===== src/rtl/lfsr_loss_window.sv =====
// Loss-of-lock detector for the stream checker.
// Counts valid bits in fixed windows of LOSS_WINDOW bits and the errors seen
// within the current window; flags loss when the LOSS_ERRS-th error of a
// window arrives.
//   clock     : system clock, rising edge
//   reset     : asynchronous active-low reset
//   clr_i     : clear both counters (lock entry)
//   bit_en_i  : a valid bit is being checked this cycle (LOCKED only)
//   err_i     : that bit mismatched the prediction
//   loss_o    : combinational, high on the bit that completes LOSS_ERRS errors
module lfsr_loss_window #(
  parameter int LOSS_WINDOW = 32,
  parameter int LOSS_ERRS   = 4
) (
  input  logic clock,
  input  logic reset,
  input  logic clr_i,
  input  logic bit_en_i,
  input  logic err_i,
  output logic loss_o
);

  localparam int WIN_W = (LOSS_WINDOW > 2) ? $clog2(LOSS_WINDOW) : 1;
  localparam int ERR_W = $clog2(LOSS_ERRS + 1);
  localparam logic [WIN_W-1:0] WIN_LAST = WIN_W'(LOSS_WINDOW - 1);
  localparam logic [ERR_W-1:0] ERR_LAST = ERR_W'(LOSS_ERRS - 1);

  logic [WIN_W-1:0] wbit_q, wbit_d;
  logic [ERR_W-1:0] werr_q, werr_d;

  // The error on the last bit of a window still counts toward that window.
  assign loss_o = bit_en_i && err_i && (werr_q == ERR_LAST);

  always_comb begin
    wbit_d = wbit_q;
    werr_d = werr_q;
    if (clr_i) begin
      wbit_d = '0;
      werr_d = '0;
    end else if (bit_en_i) begin
      if (wbit_q == WIN_LAST) begin
        wbit_d = '0;
        werr_d = '0;
      end else begin
        wbit_d = wbit_q + WIN_W'(1);
        if (err_i) begin
          werr_d = werr_q + ERR_W'(1);
        end
      end
    end
  end

  always_ff @(posedge clock or negedge reset) begin
    if (!reset) begin
      wbit_q <= '0;
      werr_q <= '0;
    end else begin
      wbit_q <= wbit_d;
      werr_q <= werr_d;
    end
  end

endmodule


===== config.mk =====
export PLATFORM = asap7
export DESIGN_NAME = lfsr_loss_window
export DESIGN_NICKNAME = d
export VERILOG_FILES = /design/src/rtl/lfsr_loss_window.sv
export SDC_FILE = /design/constraint.sdc
export NUM_CORES = 1
export LEC_CHECK = 0
export BUFFER_PORTS_ARGS = -buffer_cell BUFx2_ASAP7_75t_R
export CAP_MARGIN = 20
export CORE_AREA = 1 1 5.1 5.3
export CORNER = BC
export CTS_CLUSTER_SIZE = 12
export DETAILED_ROUTE_END_ITERATION = 12
export DIE_AREA = 0 0 6.1 6.3
export MAX_ROUTING_LAYER = M5
export PLACE_DENSITY = 0.54
export RECOVER_POWER = 25
export SLEW_MARGIN = 10
export SYNTH_ARGS = -nofsm -noshare
export SYNTH_HDL_FRONTEND = slang
export SYNTH_SLANG_ARGS = --single-unit

===== constraint.sdc =====
# times in ps, capacitances in fF
create_clock -name clock -period 405 [get_ports clock]
set_input_delay 81 -clock clock [delete_from_list [all_inputs] [get_ports clock]]
set_output_delay 81 -clock clock [all_outputs]
set_load 0.5 [all_outputs]

==> run metrics, run 1 <==
Fin Clk Skew roughly 1.7 ps; # port buffers 5; Slew HR 88.7%; vias in the first global route between 300 and 400; worst skew pair latency 27 ps; static leakage about 3.4 nW; share of layout cells above drive strength 1 33.3%; Final period util between 50% and 60%; DPL Wire Length about 75 um; Critical Path Sink loss_o; Achievable Freq 4480 MHz; Final TNS setup 0 ps; worst path arrival time around 140 ps; Worst Path Buf+Inv 2; worst-margin pin slew between 30 and 40 ps; Vias approximately 420; total CTS buffers 3; Hold Slack between 40 and 50 ps; clock tree buffer depth 2; flops & latches, synth 8; Max Slew Vio Count 0; most frequent cells in the layout BUFx2 (8), DFFASRHQNx1 (8), TIEHIx1 (8); Pwr per Cell Area 6060 mW/mm2; total congestion overflow 0; cell count after synthesis 42; number of setup violations in the final report 0; cells on worst reg2reg path 4; chip width roughly 6.1 um; worst setup path start bit_en_i; clock-pin slew on the worst setup and hold paths 11 ps; crit path launch type primary input; Total Wirelength 98 um; critical path endpoint category primary output; gr usage total under 10%; core area between 15 and 20 um2; Yosys Warn Count 1; first-pass GRT wire length 163 um; total of max-cap violations 0; setup slack, reg-to-reg around 250 ps; CTS tree built; top-level I/O count 6; synth top area cells DFFASRHQNx1 (49%), AND5x1 (5.7%), XOR2x2 (5.2%), OA21x2 (5.0%), AND2x2 (4.3%); Post-CTS Hold Fix Bufs 0; R2R Path End werr_q[2]$_DFFE_PN0P_; routability cong. between 0.5 and 0.6; CP max FO 5; R2R Path Start wbit_q[0]$_DFFE_PN0P_; cell accounting for the most synthesized area DFFASRHQNx1; CP required 324 ps; most used cell, CP BUFx2; Layout Nets 64; register area share after synthesis around half; Cell Rows 15; CTS H-tree lvls 1; hold crit path type reg -> reg; post-route minimum period ~220 ps; diode count 0; final-report hold violation count 0; Initial Util 37.4%; CTS Sinks 8; status finished, final reports clean; critical path depth 3; # DRC 0; Crit-path slowest cell AND5x1; Hold Crit Start werr_q[2]$_DFFE_PN0P_; Clk Tree Root Cell BUFx2; Detail Route Antenna Nets 0; count of cell types in the netlist 18; Syn-to-layout area delta 28.7%; WS Path Type in -> out; die area between 30 and 40 um2; Die H roughly 6.3 um; cts repair resizes 0; max incr delay on CP roughly 32 ps; delay-heaviest family, CP simple AND/OR/NAND/NOR gates; post-DR wirelength/cell 1.13 um; Syn Std Cell Area just over 6 um2; cell total after placement 84; post-layout utilization of the core roughly 48%; post-synth top area share ~50%; crit-path cells BUFx2, AND5x1, BUFx2; largest net degree at the start of global routing 9; DR pass1 iterations 3; vias per std cell around 4.9; post-CTS setup buffers 0; RSZ-0062 raised after global routing no; Max VDD drop around 1200 uV; fin cells 87; DR iter-0 viols 3; Avg Cell Area, Syn ~0.15 um2
-- cells by family after synthesis --
group | count (synthesis) | synth area share, %
xor+xnor | 2 | 5.23
compound gates | 9 | 15.4
simple gates | 16 | 24.9
flops | 8 | 49.4
buf+inv | 6 | 4.28
other cells | 1 | 0.713
-- layer usage --
layer	global-route usage [%]	wire [um]
M2	7.77	43
M3	5.86	45
M4	1.95	6
M5	1.96	2
M6	-	0
M7	-	0
-- worst min-delay path: stages (launching register included) --
cell and delay [ps]:
DFFASRHQNx1 41, INVx1 6, AO22x2 14
-- metrics by stage --
stage | instance area [um2] | total power, W | setup slack, ps
finish | 7.90 | 0.0000479 | 182
global route | 7.90 | 0.0000497 | 180
CTS | 7.90 | 0.0000485 | 182
detailed placement | 7.68 | 0.0000286 | 182
global placement | 7.68 | 0.0000287 | 182
floorplan | 6.44 | 0.0000262 | 213
-- state kept, by name (all words and copies together), names as in the netlist --
signal  flops
wbit_q      5
werr_q      3
-- cell type report --
| class | count | area [um2] |
|---|---|---|
| tap | 30 | 0.875 |
| tie | 8 | 0.350 |
| sequential | 8 | 3.03 |
| inverter | 6 | 0.262 |
| fill | 88 | 8.50 |
| timing repair buffer | 5 | 0.365 |
| clock buffer | 3 | 0.219 |
| multi-input combinational | 27 | 2.80 |
-- power breakdown --
part	leakage, nW	switching, W	internal, W
sequential	0.821	0.00000124	0.0000192
clock	0.130	0.00000970	0.00000991
combinational	2.43	0.00000442	0.00000337
total	3.39	0.0000154	0.0000325
-- cells in the mapped netlist --
cell type and count:
AND2x2 3, AND3x1 2, AND5x1 3, AO21x1 3
AO22x2 1, DFFASRHQNx1 8, INVx1 6, NAND2x1 2
NOR2x1 1, OA211x2 1, OA21x2 3, OAI21x1 1
OR2x2 1, OR3x1 2, OR4x1 1, OR5x1 1
TIEHIx1 1, XOR2x2 2
-- worst min path at each step --
| stage | cells past startpoint | slack [ps] | to |
|---|---|---|---|
| finish | 2 | 48 | werr_q[2]$_DFFE_PN0P_ |
| global route | 1 | 50 | wbit_q[0]$_DFFE_PN0P_ |
| CTS | 2 | 48 | werr_q[2]$_DFFE_PN0P_ |
| detailed placement | 2 | 48 | werr_q[2]$_DFFE_PN0P_ |
| global placement | 2 | 48 | werr_q[2]$_DFFE_PN0P_ |
| floorplan | 2 | 45 | werr_q[2]$_DFFE_PN0P_ |
Note: power is estimated with default switching activity, not from simulation.
==> run 2: changes to the inputs <==
--- a/config.mk
+++ b/config.mk
@@ -13,7 +13,7 @@
 export DETAILED_ROUTE_END_ITERATION = 12
 export DIE_AREA = 0 0 6.1 6.3
 export MAX_ROUTING_LAYER = M5
-export PLACE_DENSITY = 0.54
+export PLACE_DENSITY = 0.56
 export RECOVER_POWER = 25
 export SLEW_MARGIN = 10
 export SYNTH_ARGS = -nofsm -noshare
==> constraint.sdc (replaced) <==
# times in ps, capacitances in fF
create_clock -name clock -period 180 [get_ports clock]
set_input_delay 36 -clock clock [delete_from_list [all_inputs] [get_ports clock]]
set_output_delay 36 -clock clock [all_outputs]
set_load 0.5 [all_outputs]
==> run metrics, run 2 (same netlist as run 1, synthesis figures left out) <==
status finished, final reports clean (unchanged); Hold Slack 5.46 ps (was 48.2 ps); total CTS buffers 3 (unchanged); DR iter-0 viols 1 (was 3); DPL Wire Length 79 um (was 75.1 um); Vias 423 (unchanged); worst path arrival time 135 ps (was 142 ps); DR pass1 iterations 2 (was 3); cell total after placement 84 (unchanged); # port buffers 5 (unchanged); critical path endpoint category primary output (unchanged); Final TNS setup 0 ps (unchanged); Pwr per Cell Area 13500 mW/mm2 (was 6060 mW/mm2); gr usage total 4.72% (was 4.57%); Clk Tree Root Cell BUFx2 (unchanged); CP max FO 4 (was 5); routability cong. 0.530 (was 0.510); clock-pin slew on the worst setup and hold paths 11 ps (about the same); total of max-cap violations 0 (unchanged); post-route minimum period 171 ps; cells on worst reg2reg path 4 (unchanged); vias in the first global route 425 (was 372); post-DR wirelength/cell 1.14 um (was 1.13 um); die area 38.4 um2 (unchanged); fillers 98 (was 88); total congestion overflow 0 (unchanged); cts repair resizes 0 (unchanged); worst skew pair latency 27 ps (about the same); routed wire length on M3 46 um (was 45 um); Place WS 21.3 ps (was 182 ps); R2R Path End werr_q[2]$_DFFE_PN0P_ (unchanged); CTS Sinks 8 (unchanged); Fin Clk Skew 1.12 ps (was 1.66 ps); WS Path Type reg -> out (was in -> out); largest net degree at the start of global routing 9 (unchanged); # DRC 0 (unchanged); Layout Nets 64 (unchanged); crit path launch type register (was primary input); most frequent cells in the layout BUFx2 (8), DFFASRHQNx1 (8), TIEHIx1 (8) (unchanged); R2R Path Start wbit_q[0]$_DFFE_PN0P_ (unchanged); post-CTS setup buffers 0 (unchanged); hold crit path type in -> async (was reg -> reg); diode count 0 (unchanged); biggest regs wbit_q: 5 flops, werr_q: 3 flops (unchanged); top-level I/O count 6 (unchanged); Final period util around 95%; share of layout cells above drive strength 1 33.3% (unchanged); Die H 6.30 um (unchanged); Detail Route Antenna Nets 0 (unchanged); CTS tree built (unchanged); Slew HR 88.4% (was 88.7%); CP required 144 ps (was 324 ps); first-pass GRT wire length 172 um (was 163 um); chip width 6.10 um (unchanged); static leakage 3.39 nW (unchanged); number of setup violations in the final report 0 (unchanged); RSZ-0062 raised after global routing no (unchanged); Cell Rows 15 (unchanged); WL M2 43 um (unchanged); Total Wirelength 99 um (was 98 um); Initial Util 37.4% (unchanged); Top reg by flops wbit_q (unchanged); Post-CTS Hold Fix Bufs 0 (unchanged); Pwr Total 0.000107 W (was 0.0000479 W); worst-margin pin slew 37.1 ps (was 36.2 ps); clock tree buffer depth 2 (unchanged); Max Slew Vio Count 0 (unchanged); setup ws final 8.97 ps (was 182 ps); Syn-to-layout area delta 28.7% (unchanged); fin cells 87 (unchanged); setup slack, reg-to-reg 22 ps (was 250 ps); max reg flops 5 (unchanged); Achievable Freq 5850 MHz; Max VDD drop 2660 uV (was 1220 uV); vias per std cell 4.86 (unchanged); DR WL M4 6 um (unchanged); CTS H-tree lvls 1 (unchanged); final-report hold violation count 0 (unchanged); core area 16.4 um2 (unchanged)
run 2: cell counts in the layout (fill, tap and decap cells not counted):
No cell type changed its count.
run 2: where the power goes:
group          internal [W]  switching [W]
sequential        0.0000433     0.00000278
combinational    0.00000758      0.0000100
clock             0.0000223      0.0000211
total             0.0000731      0.0000338
run 2: through the flow:
step,cell area [um2],util (%)
2_1_floorplan,6.44,-
3_3_place_gp,7.68,46.8
3_5_place_dp,7.68,46.8
4_1_cts,7.90,48.2
5_1_grt,7.90,48.2
6_report,7.90,48.2
run 2: layer usage:
layer / part of all wire [%] / vias to the layer above / global-route usage, %
M6: 0 / 0 / -
M4: 6.1 / 6 / 1.38
M5: 3.0 / 0 / 2.29
M3: 46 / 11 / 6.43
M2: 43 / 236 / 7.87
M1: - / 170 / -
M7: 0 / - / -
run 2: worst max-delay path: stages, from the launching register on:
cell and delay (ps):
DFFASRHQNx1 48, INVx1 15, AND5x1 30, BUFx2 15
run 2: layout make-up:
| cell class | instances | area, um2 | share of cell area, % |
|---|---|---|---|
| Tie cell | 8 | 0.350 | 4.43 |
| Sequential cell | 8 | 3.03 | 38.4 |
| Clock buffer | 3 | 0.219 | 2.77 |
| Tap cell | 30 | 0.875 | 11.1 |
| Timing Repair Buffer | 5 | 0.365 | 4.61 |
| Inverter | 6 | 0.262 | 3.32 |
| Multi-Input combinational cell | 27 | 2.80 | 35.4 |
run 2: worst max path at each step:
stage / startpoint / to / slack, ps / cells past startpoint
2_1_floorplan: wbit_q[0]$_DFFE_PN0P_ / werr_q[2]$_DFFE_PN0P_ / 33 / 4
3_3_place_gp: bit_en_i / wbit_q[3]$_DFFE_PN0P_ / 22 / 5
3_5_place_dp: bit_en_i / wbit_q[3]$_DFFE_PN0P_ / 21 / 5
4_1_cts: werr_q[0]$_DFFE_PN0P_ / loss_o / 8 / 3
5_1_grt: werr_q[0]$_DFFE_PN0P_ / loss_o / 3 / 3
6_report: werr_q[0]$_DFFE_PN0P_ / loss_o / 9 / 3
